[config.mk]
export PLATFORM = ihp-sg13g2
export DESIGN_NAME = stream_scoreboard
export DESIGN_NICKNAME = d
export VERILOG_FILES = /design/src/rtl/stream_scoreboard.sv
export SDC_FILE = /design/constraint.sdc
export NUM_CORES = 1
export LEC_CHECK = 0
export ABC_AREA = 1
export BUFFER_PORTS_ARGS = -buffer_cell sg13g2_buf_1
export CAP_MARGIN = 15
export CELL_PAD_IN_SITES_DETAIL_PLACEMENT = 0
export CELL_PAD_IN_SITES_GLOBAL_PLACEMENT = 2
export CORE_ASPECT_RATIO = 0.75
export CORE_MARGIN = 30
export CORE_UTILIZATION = 40
export CTS_BUF_LIST = sg13g2_buf_2 sg13g2_buf_4 sg13g2_buf_8
export DETAILED_ROUTE_END_ITERATION = 8
export GPL_TIMING_DRIVEN = 0
export PLACE_DENSITY_LB_ADDON = 0.1
export SLEW_MARGIN = 20
export SYNTH_ARGS = -nofsm -noshare
export SYNTH_HDL_FRONTEND = slang
export SYNTH_SLANG_ARGS = --single-unit
[constraint.sdc]
create_clock -name clk -period 4.5 [get_ports clk]
set_input_delay 0.675 -clock clk [delete_from_list [all_inputs] [get_ports clk]]
set_output_delay 0.675 -clock clk [all_outputs]
set_load 0.005 [all_outputs]
[src/rtl/stream_scoreboard.sv]
// In-order stream checker: queues (in_data + INC) per accepted stimulus word and compares each observed word to the oldest entry.
// Latency: a push at edge N is comparable at edge N+1; compare results are registered at the edge that samples obs_valid.
// Backpressure: in_ready = not full, decoded from registered pending only; obs side is monitor-only and never stalls.
//
// Ports:
//   clk, rst                 clock and synchronous active-high reset
//   in_valid/in_ready/in_data  stimulus stream (valid/ready handshake)
//   obs_valid/obs_data       observed DUT output words
//   pending                  expectations currently queued (0..DEPTH)
//   pass_cnt/fail_cnt        saturating statistics
//   mismatch                 one-cycle pulse per failing compare or unexpected word
//   test_fail/unexpected     sticky failure flags
//   first_valid/first_exp/first_got  capture of the first failing event
module stream_scoreboard #(
  parameter int WIDTH = 16,
  parameter int DEPTH = 8,
  parameter int INC   = 1,
  parameter int CNT_W = 16
) (
  input  logic                     clk,
  input  logic                     rst,
  input  logic                     in_valid,
  output logic                     in_ready,
  input  logic [WIDTH-1:0]         in_data,
  input  logic                     obs_valid,
  input  logic [WIDTH-1:0]         obs_data,
  output logic [$clog2(DEPTH):0]   pending,
  output logic [CNT_W-1:0]         pass_cnt,
  output logic [CNT_W-1:0]         fail_cnt,
  output logic                     mismatch,
  output logic                     test_fail,
  output logic                     unexpected,
  output logic                     first_valid,
  output logic [WIDTH-1:0]         first_exp,
  output logic [WIDTH-1:0]         first_got
);

  localparam int AW = $clog2(DEPTH);
  localparam int PW = AW + 1;
  localparam logic [WIDTH-1:0] INC_W   = WIDTH'(INC);
  localparam logic [PW-1:0]    DEPTH_P = PW'(DEPTH);

  logic [WIDTH-1:0] mem_q [DEPTH];

  logic [AW-1:0]    wr_ptr_q, wr_ptr_d;
  logic [AW-1:0]    rd_ptr_q, rd_ptr_d;
  logic [PW-1:0]    pending_q, pending_d;
  logic [CNT_W-1:0] pass_cnt_q, pass_cnt_d;
  logic [CNT_W-1:0] fail_cnt_q, fail_cnt_d;
  logic             mismatch_q, mismatch_d;
  logic             test_fail_q, test_fail_d;
  logic             unexpected_q, unexpected_d;
  logic             first_valid_q, first_valid_d;
  logic [WIDTH-1:0] first_exp_q, first_exp_d;
  logic [WIDTH-1:0] first_got_q, first_got_d;

  logic             push;
  logic             pop;
  logic             unexp_evt;
  logic             hit;
  logic             miss;
  logic [WIDTH-1:0] head;

  // Ready depends only on registered occupancy, so a pop in the same cycle
  // never frees a slot for a push while full.
  assign in_ready = (pending_q != DEPTH_P);

  always_comb begin
    push      = in_valid && in_ready;
    // No bypass: an observation is judged against the queue as it stood
    // before this edge, so a same-cycle push into an empty FIFO is unexpected.
    pop       = obs_valid && (pending_q != '0);
    unexp_evt = obs_valid && (pending_q == '0);
    head      = mem_q[rd_ptr_q];
    hit       = pop && (head == obs_data);
    miss      = (pop && (head != obs_data)) || unexp_evt;

    wr_ptr_d      = wr_ptr_q;
    rd_ptr_d      = rd_ptr_q;
    pending_d     = pending_q;
    pass_cnt_d    = pass_cnt_q;
    fail_cnt_d    = fail_cnt_q;
    mismatch_d    = miss;
    test_fail_d   = test_fail_q;
    unexpected_d  = unexpected_q;
    first_valid_d = first_valid_q;
    first_exp_d   = first_exp_q;
    first_got_d   = first_got_q;

    if (push) wr_ptr_d = wr_ptr_q + AW'(1);
    if (pop)  rd_ptr_d = rd_ptr_q + AW'(1);

    case ({push, pop})
      2'b10:   pending_d = pending_q + PW'(1);
      2'b01:   pending_d = pending_q - PW'(1);
      default: pending_d = pending_q;
    endcase

    // Counters saturate at all-ones rather than wrapping.
    if (hit && (pass_cnt_q != '1)) pass_cnt_d = pass_cnt_q + CNT_W'(1);
    if (miss && (fail_cnt_q != '1)) fail_cnt_d = fail_cnt_q + CNT_W'(1);

    if (miss)      test_fail_d  = 1'b1;
    if (unexp_evt) unexpected_d = 1'b1;

    if (miss && !first_valid_q) begin
      first_valid_d = 1'b1;
      first_exp_d   = unexp_evt ? '0 : head;
      first_got_d   = obs_data;
    end
  end

  always_ff @(posedge clk) begin
    if (rst) begin
      wr_ptr_q      <= '0;
      rd_ptr_q      <= '0;
      pending_q     <= '0;
      pass_cnt_q    <= '0;
      fail_cnt_q    <= '0;
      mismatch_q    <= 1'b0;
      test_fail_q   <= 1'b0;
      unexpected_q  <= 1'b0;
      first_valid_q <= 1'b0;
      first_exp_q   <= '0;
      first_got_q   <= '0;
    end else begin
      wr_ptr_q      <= wr_ptr_d;
      rd_ptr_q      <= rd_ptr_d;
      pending_q     <= pending_d;
      pass_cnt_q    <= pass_cnt_d;
      fail_cnt_q    <= fail_cnt_d;
      mismatch_q    <= mismatch_d;
      test_fail_q   <= test_fail_d;
      unexpected_q  <= unexpected_d;
      first_valid_q <= first_valid_d;
      first_exp_q   <= first_exp_d;
      first_got_q   <= first_got_d;
    end
  end

  // Storage needs no reset: entries are only read when pending says valid.
  always_ff @(posedge clk) begin
    if (push && !rst) mem_q[wr_ptr_q] <= in_data + INC_W;
  end

  assign pending     = pending_q;
  assign pass_cnt    = pass_cnt_q;
  assign fail_cnt    = fail_cnt_q;
  assign mismatch    = mismatch_q;
  assign test_fail   = test_fail_q;
  assign unexpected  = unexpected_q;
  assign first_valid = first_valid_q;
  assign first_exp   = first_exp_q;
  assign first_got   = first_got_q;

endmodule
# [Word-level counts from Yosys, hierarchy flattened]
# Memories as Yosys holds them, arrays and structs flattened. A register that Yosys moved wholly into a read port is not among the register bits.
# Cells that the tools add are included.
[word_totals] ff_bits=78 out_inout_bits=73 ramBits=128 word_cells=47 n_memories=1
[mem_list] memory="mem_q" depth=8 width=16 rd=1 rd_ports_with_merged_regs=1 wr=1 line_no="43" rtl="logic [WIDTH-1:0] mem_q [DEPTH];"
[op_classes] mux=6 n_eq_ne=7 reduce_logical=15 n_addsub=7
[ops] cell="adder 16 x 1 -> 16 bit (second input constant)" n=3
[ops] cell="inequality test 16 bit (second input constant)" n=2
[ops] cell="== test 16 bit" n=1
[ops] cell="2-to-1 mux 16 bit" n=1
[ops] cell="inequality test 16 bit" n=1
[ops] cell="logical AND 1 bit" n=9
[ops] cell="one-hot mux 4 bit (2 select lines)" n=1
[ops] cell="adder 3 x 1 -> 3 bit (second input constant)" n=2
[ops] cell="2-to-1 mux 3 bit" n=2
[ops] cell="adder 4 x 1 -> 4 bit (second input constant)" n=1
[ops] cell="logical NOT 4 bit" n=1
[ops] cell="inequality test 4 bit (second input constant)" n=1
[ops] cell="nonzero test 4 bit" n=1
[ops] cell="subtractor 4 x 1 -> 4 bit (second input constant)" n=1
[ops] cell="== test 2 x 1 -> 1 bit (second input constant)" n=1
[ops] cell="== test 2 bit (second input constant)" n=1
[ops] cell="logical NOT 1 bit" n=2
[ops] cell="2-to-1 mux 1 bit" n=2
[ops] cell="nonzero test 2 bit" n=1
[ops] cell="logical OR 1 bit" n=1

# [Logic depth before layout (Yosys ltp)]
# Gate-level depths: netlist (run 1).
[depth] depth_word=5 mapped_depth=20

# [Least setup slack after synthesis (run 1)]
# Ideal clock, no wire load.
[synth_path] path_kind="input to register" startpoint="input port in_data[0]" endpoint="memory mem_q[0][15]" slack_ps=2301 stages=12 t_arrival_ps=2078 cell_sequence="buf_8 -> nand3_1 -> nor2b_2 -> nand3_1 -> nor2_2 -> nand3_1 -> nor2_2 -> nand3_1 -> nor2_2 -> nand3_1 -> xnor2_1 -> mux2_1"
[synth_between] elab_chain_cells=1
[synth_rtl] element="start, declared" line_no="24" rtl="input logic [WIDTH-1:0] in_data,"
[synth_rtl] element="adder 16 x 1 -> 16 bit" line_no="143" rtl="if (push && !rst) mem_q[wr_ptr_q] <= in_data + INC_W;"
[synth_rtl] element="end, declared" line_no="43"
# Every way passes these cells.

==> qor.txt, run 1 <==
ys flop type - dfrbpq_1
chip width - 319.8 um
Final Net Count - 1,887
GR Overflow Total - 0
DIE AREA - 0.08152 mm^2
htree depth - 2
vias in the first global route - 10.51k
sequential area share after synthesis - 0.5055
clock period minus final worst setup slack - 3121 ps
Crit Path Max Fanout - 8
CP bufs+invs - 8
critical path arrival - 3280 ps
endpoints failing hold - 0
first-pass GRT wire length - 79,220 um
critical path type - reg -> reg
share of cells above drive strength 1 - 0.03996
worst-margin pin slew - 561.2 ps
r2r setup slk - 1380 ps
Worst setup EP type - register
port buffer count - 105
Antenna Cells - 0
drt drc - 0
status - finished clean
TritonCTS clock tree - done
Setup TNS - 0 ps
WL final - 53,990 um
total CTS buffers - 32
Starting Density - 0.4054
Final Cycle Share - 0.6935
DR WL Metal4 - 1070 um
switch share - 0.2312
I/O pin cnt - 109
max-fanout violation count - 0
Syn Inst Count - 1,427
clock tree buffer depth - 3
most frequent cells in the layout - 273 x nand2_1, 248 x buf_1, 209 x dfrbpq_1, 209 x tiehi, 201 x nor2_1
mapped cell area - 0.02026 mm^2
Power Dens Cells - 211.1 mW/mm^2
Setup violations, final - 0
crit path cell chain - buf_1, inv_2, buf_1, buf_1, buf_1, nand2b_1, nand3_1, nand3_1, nand3_1, and2_1, nand2_1, nor2_1, nand2_1, nor3_1, buf_1, nand2_2, buf_8, buf_1, nand2_1, a21oi_1
Area Growth Syn to Fin - 17.93%
GRT Overall Usage - 0.08631
P_leak - 1.690 uW
RSZ-0062 raised after global routing - no
Post-CTS Setup Inserts - 0
Cell variety after synth - 31
clock latency on the worst-skew pair - 280 ps
clock sinks - 209
initial drt markers - 457
startpoint types - register
Cell Area, Placed - 0.02309 mm^2
switching power total - 1166 uW
drt pass-1 iters - 5
Avg Cell Area, Syn - 14.19 um^2
Vias - 10.03k
initial antenna violation count - 0
Max Slew Vio Count - 0
WP data required - 4650 ps
Sequential Power Share - 0.606
worst rel slew slack - 0.7762
CP delay by family, top - simple AND/OR/NAND/NOR gates
remaining antenna violation count after routing - 0
average routed wire per standard cell - 29.15 um
Int Power - 3875 uW
Combinational Power Share - 0.188
worst hold-check path type - reg -> reg
Design Area, Final - 0.02389 mm^2
Vias/cell - 5.414
CP peak stage delay - 340 ps
commonest non-fill, non-tap cell in the layout - nand2_1
Post-CTS Hold Fix Bufs - 0
largest net degree at the start of global routing - 9
clock power share - 0.206
CP max-delay cell - buf_1
CTS resizes - 0
root buffer cell - buf_8
FP Rows - 51
max-cap violation count - 0
routed length on Metal2 - 24,740 um
cell repeated most along the worst path - buf_1
Metal3 routed WL - 28,140 um
YS warnings - 1
clock skew - 10.02 ps
Tap Cells - 0
fmax - 320.4 MHz
synthesized flop and latch total - 209
Worst-path clk slew - 30 ps
Peak VDD IR - 14.05 mV
Core Box Area - 0.04997 mm^2
chip height - 254.9 um
Placer Congestion - 0.5075
detailed placement HPWL - 43,920 um
Top Layer Used - Metal5
-- sequential cells by signal, summed over array words and instances, names as in the netlist, 3 cells and up, named ones only --
name / cells
first_exp: 16
pending: 4
first_got: 16
rd_ptr_q: 3
pass_cnt: 16
wr_ptr_q: 3
fail_cnt: 16
mem_q: 128
-- tightest hold or removal path: stages (launching register included) --
cell,delay [ps]
dfrbpq_1,180
nand2_1,40
o21ai_1,40
-- area by class of cell --
class / count / area (um^2)
Fill cell: 3129 / 26080
Multi-Input combinational cell: 987 / 8511
Clock buffer: 33 / 778.4
Sequential cell: 209 / 10240
Timing Repair Buffer: 182 / 1321
Tie cell: 209 / 1517
Clock inverter: 2 / 23.59
Buffer: 91 / 740.3
Inverter: 139 / 758.4
-- cell families after synthesis --
family	share of synthesized area
flops	0.5055
other cells	0.0003583
mux	0.003583
buf+inv	0.07399
compound gates	0.08671
simple gates	0.3020
xor+xnor	0.02795
-- synth_stat cells (4+ instances only) --
master	count	area share
nand2_1	273	0.098
dfrbpq_1	209	0.51
nor2_1	201	0.072
inv_1	138	0.037
a21oi_1	128	0.057
nand3_1	126	0.056
buf_1	66	0.024
o21ai_1	63	0.028
nand2b_1	48	0.021
nand4_1	48	0.026
xnor2_1	30	0.021
buf_2	22	0.0099
nor2b_1	14	0.0063
nor3_1	14	0.0063
xor2_1	9	0.0064
nand3b_1	8	0.0050
mux2_1	4	0.0036
nand2_2	4	0.0021
nor2_2	4	0.0021
-- power by group through the flow --
stage          Combinational, uW  Clock [uW]  Sequential [uW]
4_1_cts                      946        1050             3060
5_1_grt                     1080        1110             3080
6_report                     948        1040             3060
2_1_floorplan                652           0             3060
3_5_place_dp                 940           0             3080
3_3_place_gp                 905           0             3070
-- metrics by stage --
step | total power [uW] | instances | setup slack (ps) | util | hold slack (ps)
floorplan | 3708 | 1635 | 2301 | - | 257.1
global placement | 3977 | 1740 | 1688 | 0.4508 | 275.4
detailed placement | 4020 | 1817 | 1426 | 0.4620 | 280.1
CTS | 5051 | 1852 | 1428 | 0.4781 | 290.7
global route | 5268 | 1852 | 1144 | 0.4781 | 309.3
finish | 5043 | 1852 | 1379 | 0.4781 | 289.6
-- worst paths after layout --
check | startpoint | end | cells past startpoint
worst min register to register | mem_q[6][8] | mem_q[6][8] | 2
worst max register to register | register | pass_cnt[13] | 20
worst min-delay path | mem_q[6][8] | mem_q[6][8] | 2
worst max-delay path | register | pass_cnt[13] | 20
-- metal layers --
layer / track usage / vias up
Metal1: - / 5384
Metal4: 0.0006774 / 8
Metal2: 0.1810 / 4484
Metal3: 0.1644 / 150
Metal5: 0 / -
Power figures use the tool's default switching activity.
==> inputs of run 2 (changes only) <==
--- a/config.mk
+++ b/config.mk
@@ -12,7 +12,7 @@
 export CELL_PAD_IN_SITES_GLOBAL_PLACEMENT = 2
 export CORE_ASPECT_RATIO = 0.75
 export CORE_MARGIN = 30
-export CORE_UTILIZATION = 40
+export CORE_UTILIZATION = 39
 export CTS_BUF_LIST = sg13g2_buf_2 sg13g2_buf_4 sg13g2_buf_8
 export DETAILED_ROUTE_END_ITERATION = 8
 export GPL_TIMING_DRIVEN = 0
==> constraint.sdc (replaced) <==
create_clock -name clk -period 3.1 [get_ports clk]
set_input_delay 0.465 -clock clk [delete_from_list [all_inputs] [get_ports clk]]
set_output_delay 0.465 -clock clk [all_outputs]
set_load 0.005 [all_outputs]
==> qor.txt, run 2 (synthesis results as in run 1) <==
Hold Startpoint - rd_ptr_q[2]
crit path cell chain - buf_2, inv_1, buf_1, buf_1, nand3_1, nand3_1, nand2_1, nand2_1, nand2_1, nor2_1, nand2_1, nor2_1, nand3_1, buf_1, buf_1, buf_2, buf_1, nand4_1, nand2_1, nor2_1
clock period minus final worst setup slack - 2855 ps (-265.5 ps)
initial drt markers - 459 (+0.44%)
CP max-delay cell - buf_1
RSZ-0062 raised after global routing - no
critical path type - reg -> reg
Setup violations, final - 0 (unchanged)
worst hold path depth - 1 (-1)
Register Area - 0.01024 mm^2 (unchanged)
critical path arrival - 3010 ps (-270 ps)
CP peak stage delay - 320 ps (-20 ps)
GR Overflow Total - 0 (unchanged)
Multi-input gate area - 0.008522 mm^2 (+0.13%)
worst hold-check path type - reg -> reg
commonest non-fill, non-tap cell in the layout - nand2_1
Worst setup EP type - register
Vias/cell - 5.421 (+0.13%)
most frequent cells in the layout - 271 x nand2_1, 235 x buf_1, 209 x dfrbpq_1, 209 x tiehi, 200 x nor2_1
GRT Overall Usage - 0.08517 (-0.001135)
Post-CTS Hold Fix Bufs - 0 (unchanged)
CP delay by family, top - buffers and inverters
clock tree buffer depth - 3 (unchanged)
max reg flops - 128 (unchanged)
WHS - 286.7 ps (-2.936 ps)
chip width - 323.2 um (+1.0%)
worst rel slew slack - 0.7500 (-0.02615)
Final Cycle Share - 0.9211 (+0.2276)
startpoint types - register
endpoints failing hold - 0 (unchanged)
Worst-path clk slew - 30 ps (about the same)
Setup TNS - 0 ps (unchanged)
WP data required - 3250 ps (-1400 ps)
max-fanout violation count - 0 (unchanged)
WL final - 54,150 um (+0.30%)
Crit Path Max Fanout - 8 (unchanged)
Tap Cells - 0 (unchanged)
drt pass-1 iters - 4 (-1)
status - finished clean
FP Rows - 52 (+2.0%)
r2r setup slk - 240 ps (-1130 ps)
worst-margin pin slew - 626.8 ps (+65.57 ps)
port buffer count - 105 (unchanged)
Max Slew Vio Count - 0 (unchanged)
average routed wire per standard cell - 29.16 um (about the same)
Power Dens Cells - 306.5 mW/mm^2 (+45%)
DIE AREA - 0.08317 mm^2 (+2.0%)
I/O pin cnt - 109 (unchanged)
Placer Congestion - 0.5007 (-1.3%)
Vias - 10.07k (+0.40%)
max-cap violation count - 0 (unchanged)
Filler Cell Count - 3,293 (+5.2%)
Peak VDD IR - 4.819 mV (-66%)
clock latency on the worst-skew pair - 280 ps (about the same)
clock skew - 9.184 ps (-0.8363 ps)
TritonCTS clock tree - done
FF-to-FF path depth - 20 (unchanged)
Area Growth Syn to Fin - 18.44%
htree depth - 2 (unchanged)
chip height - 257.4 um (+0.97%)
share of cells above drive strength 1 - 0.05170 (+0.01174)
root buffer cell - buf_8
R2R Path End - first_exp[4]
Starting Density - 0.3925 (-0.01288)
remaining antenna violation count after routing - 0 (unchanged)
drt drc - 0 (unchanged)
vias in the first global route - 10.53k (+0.14%)
Antenna Cells - 0 (unchanged)
Final Net Count - 1,892 (+0.26%)
fmax - 350.2 MHz (+9.3%)
Core Box Area - 0.05161 mm^2 (+3.3%)
clock sinks - 209 (unchanged)
total CTS buffers - 32 (unchanged)
detailed placement HPWL - 43,910 um (about the same)
initial antenna violation count - 0 (unchanged)
P_leak - 1.782 uW (+5.5%)
first-pass GRT wire length - 79,480 um (+0.33%)
Largest Register - mem_q
CP bufs+invs - 8 (unchanged)
largest net degree at the start of global routing - 9 (unchanged)
## run 2: cell count changes in the layout (fill, tap and decap cells not counted)
cell     change
nor2_1       -1
buf_1       -13
buf_2       +14
inv_2        +1
inv_1        -1
buf_4        +4
nand2_1      -2
nor2_2       +1
nand2_2      +2
## run 2: cell type report
| cell class | count | share of cell area |
|---|---|---|
| buffer | 91 | 0.03108 |
| tie | 209 | 0.06322 |
| clock buffer | 33 | 0.03244 |
| clock inverter | 2 | 0.0009831 |
| multi-input combinational | 987 | 0.3552 |
| timing repair buffer | 187 | 0.05861 |
| inverter | 139 | 0.03169 |
| sequential | 209 | 0.4268 |
## run 2: worst max-delay path by stage
stage	cells after the start	endpoint	slack (ps)
finish	20	first_exp[4]	240
global route	21	first_exp[2]	1
CTS	20	pass_cnt[13]	20
detailed placement	20	pass_cnt[13]	6
global placement	17	pass_cnt[13]	370
floorplan	12	mem_q[0][15]	1110
## run 2: where the power goes
part / internal, uW / switching (uW) / total (uW)
clock: 792 / 724 / 1520
sequential: 4300 / 138 / 4440
combinational: 544 / 852 / 1400
## run 2: timing repair
action                                  CTS  global route
resized for setup                         0            20
endpoints found under the hold margin     0             0
setup buffers                             1             4
pin swaps                                 0             4
endpoints found under the setup margin    3            45
## run 2: per-stage QoR
step           cells  instance area (um^2)  utilization  setup WS, ps  power, uW
3_3_place_gp    1740                 22530       0.4365         374.4       5786
6_report        1857                 23990       0.4649         244.6       7353
3_5_place_dp    1817                 23090       0.4473         5.609       5841
2_1_floorplan   1635                 21770            -          1111       5382
4_1_cts         1853                 23900       0.4632         18.49       7351
5_1_grt         1857                 23990       0.4649         1.342       7679
## run 2: per-layer routing
| layer | vias to the layer above | routed length (um) | global-route usage |
|---|---|---|---|
| Metal5 | - | 0 | 0 |
| Metal4 | 0 | 683 | 0 |
| Metal3 | 87 | 28380 | 0.1637 |
| Metal2 | 4586 | 25090 | 0.1775 |
| Metal1 | 5393 | - | - |
==> inputs of run 3 (changes only) <==
--- a/config.mk
+++ b/config.mk
@@ -16,7 +16,7 @@
 export CTS_BUF_LIST = sg13g2_buf_2 sg13g2_buf_4 sg13g2_buf_8
 export DETAILED_ROUTE_END_ITERATION = 8
 export GPL_TIMING_DRIVEN = 0
-export PLACE_DENSITY_LB_ADDON = 0.1
+export PLACE_DENSITY = 0.83
 export SLEW_MARGIN = 20
 export SYNTH_ARGS = -nofsm -noshare
 export SYNTH_HDL_FRONTEND = slang
==> qor.txt, run 3 (synthesis results as in run 1) <==
clock latency on the worst-skew pair - 280 ps (about the same)
most frequent cells in the layout - 271 x nand2_1, 239 x buf_1, 209 x dfrbpq_1, 209 x tiehi, 200 x nor2_1
final core occ - 0.4652 (about the same)
Worst-path clk slew - 30 ps (about the same)
Filler Cell Count - 3,270 (-0.70%)
root buffer cell - buf_8
chip width - 323.2 um (unchanged)
total CTS buffers - 32 (unchanged)
GRT Overall Usage - 0.08552 (+0.0003428)
Peak VDD IR - 5.332 mV (+11%)
commonest non-fill, non-tap cell in the layout - nand2_1
first-pass GRT wire length - 79,070 um (-0.52%)
drt pass-1 iters - 5 (+1)
DIE AREA - 0.08317 mm^2 (unchanged)
P_leak - 1.786 uW (+0.21%)
r2r setup slk - 250 ps (about the same)
WHS - 286.6 ps (-0.07100 ps)
Vias/cell - 5.411 (-0.18%)
clock skew - 10.12 ps (+0.9318 ps)
initial drt markers - 485 (+5.7%)
largest net degree at the start of global routing - 9 (unchanged)
Largest Register - mem_q
GR Overflow Total - 0 (unchanged)
worst hold path depth - 1 (unchanged)
worst rel slew slack - 0.7661 (+0.01605)
R2R Path End - pass_cnt[8]
DR WL Metal4 - 800 um (+17%)
Antenna Cells - 0 (unchanged)
Placer Congestion - 0.5067 (+1.2%)
Post-CTS Hold Fix Bufs - 0 (unchanged)
critical path arrival - 3000 ps (about the same)
Final Net Count - 1,894 (+0.11%)
Core Box Area - 0.05161 mm^2 (unchanged)
remaining antenna violation count after routing - 0 (unchanged)
Vias - 10.06k (-0.070%)
Tap Cells - 0 (unchanged)
max-cap violation count - 0 (unchanged)
routed length on Metal2 - 25,250 um (+0.64%)
port buffer count - 105 (unchanged)
detailed placement HPWL - 43,720 um (-0.42%)
Design Area, Final - 0.02401 mm^2 (about the same)
vias in the first global route - 10.55k (+0.20%)
Setup violations, final - 0 (unchanged)
Power Dens Cells - 305.9 mW/mm^2 (-0.18%)
Max Slew Vio Count - 0 (unchanged)
worst hold-check path type - reg -> reg
WP data required - 3250 ps (about the same)
fmax - 351.0 MHz (+0.23%)
final non-filler cell total - 1,859 (+0.11%)
initial antenna violation count - 0 (unchanged)
max-fanout violation count - 0 (unchanged)
I/O pin cnt - 109 (unchanged)
Crit Path Max Fanout - 8 (unchanged)
worst setup path end - pass_cnt[8]
Final Power - 7345 uW (-0.11%)
critical path type - reg -> reg
Cell Area, Placed - 0.02309 mm^2 (unchanged)
Metal3 routed WL - 28,100 um (-1.0%)
max reg flops - 128 (unchanged)
FP Rows - 52 (unchanged)
share of cells above drive strength 1 - 0.05056 (-0.001131)
Starting Density - 0.3925 (unchanged)
worst-margin pin slew - 586.5 ps (-40.25 ps)
Worst setup EP type - register
clock period minus final worst setup slack - 2849 ps (-6.613 ps)
endpoints failing hold - 0 (unchanged)
Final Cycle Share - 0.9190 (-0.002133)
status - finished clean
Area Growth Syn to Fin - 18.52% (about the same)
WL final - 54,220 um (+0.13%)
dpl cells - 1,817 (unchanged)
average routed wire per standard cell - 29.17 um (about the same)
TritonCTS clock tree - done
htree depth - 2 (unchanged)
clock tree buffer depth - 3 (unchanged)
drt drc - 0 (unchanged)
clock sinks - 209 (unchanged)
FF-to-FF path depth - 20 (unchanged)
startpoint types - register
chip height - 257.4 um (unchanged)
## run 3: cell count changes in the layout (fill, tap and decap cells not counted)
cell / change
buf_1: +4
buf_2: -3
buf_4: +1
## run 3: final cells by class
| type | count | area (um^2) | share of cell area |
|---|---|---|---|
| flip-flops and latches | 209 | 10240 | 0.4265 |
| plain buffers | 91 | 742.1 | 0.03091 |
| multi-input cells | 987 | 8522 | 0.3550 |
| clock buffers | 33 | 778.4 | 0.03242 |
| repair buffers | 189 | 1426 | 0.05940 |
| clock inverters | 2 | 23.59 | 0.0009825 |
| inverters | 139 | 760.2 | 0.03167 |
| tie cells | 209 | 1517 | 0.06318 |
## run 3: how the worst min path moves through the flow
| stage | start | end | slack [ps] |
|---|---|---|---|
| after floorplan | rd_ptr_q[2] | register | 260 |
| after global placement | rd_ptr_q[2] | register | 270 |
| after detailed placement | mem_q[2][7] | mem_q[2][7] | 280 |
| after CTS | mem_q[2][7] | mem_q[2][7] | 290 |
| after global routing | in_data[0] | mem_q[7][0] | 290 |
| final | rd_ptr_q[2] | register | 290 |
## run 3: critical path, stage by stage (launching register included)
cell	delay [ps]
dfrbpq_1	170
buf_1	80
buf_2	120
buf_1	180
buf_2	170
buf_1	190
nand2b_1	90
nand3_1	50
nand3_1	230
nand2_2	150
xnor2_1	130
nand2_1	70
nor2_1	110
nand2_1	90
nor3_1	190
buf_2	190
nand2_2	130
buf_8	110
buf_1	140
nand2_1	60
a21oi_1	60
## run 3: per-layer routing
layer / vias to the layer above / track usage / share of wire
Metal3: 123 / 0.1634 / 0.52
Metal5: - / 0 / 0.0014
Metal2: 4528 / 0.1794 / 0.47
Metal4: 4 / 0 / 0.015
Metal1: 5404 / - / -
## run 3: report_power, final
part	internal [uW]	switching, uW
Sequential	4300	139
Combinational	545	851
Clock	792	715
## run 3: timing repair
item,in CTS,in global routing
pin swaps,0,4
endpoints found under the hold margin,0,0
resized for setup,1,16
endpoints found under the setup margin,18,48
setup buffers,1,6
## run 3: metrics by stage
| step | setup WS [ps] | setup TNS [ps] |
|---|---|---|
| floorplan | 1111 | 0 |
| global placement | 366.7 | 0 |
| detailed placement | -23.49 | -111.0 |
| CTS | 21.47 | 0 |
| global route | -7.405 | -9.290 |
| finish | 251.2 | 0 |
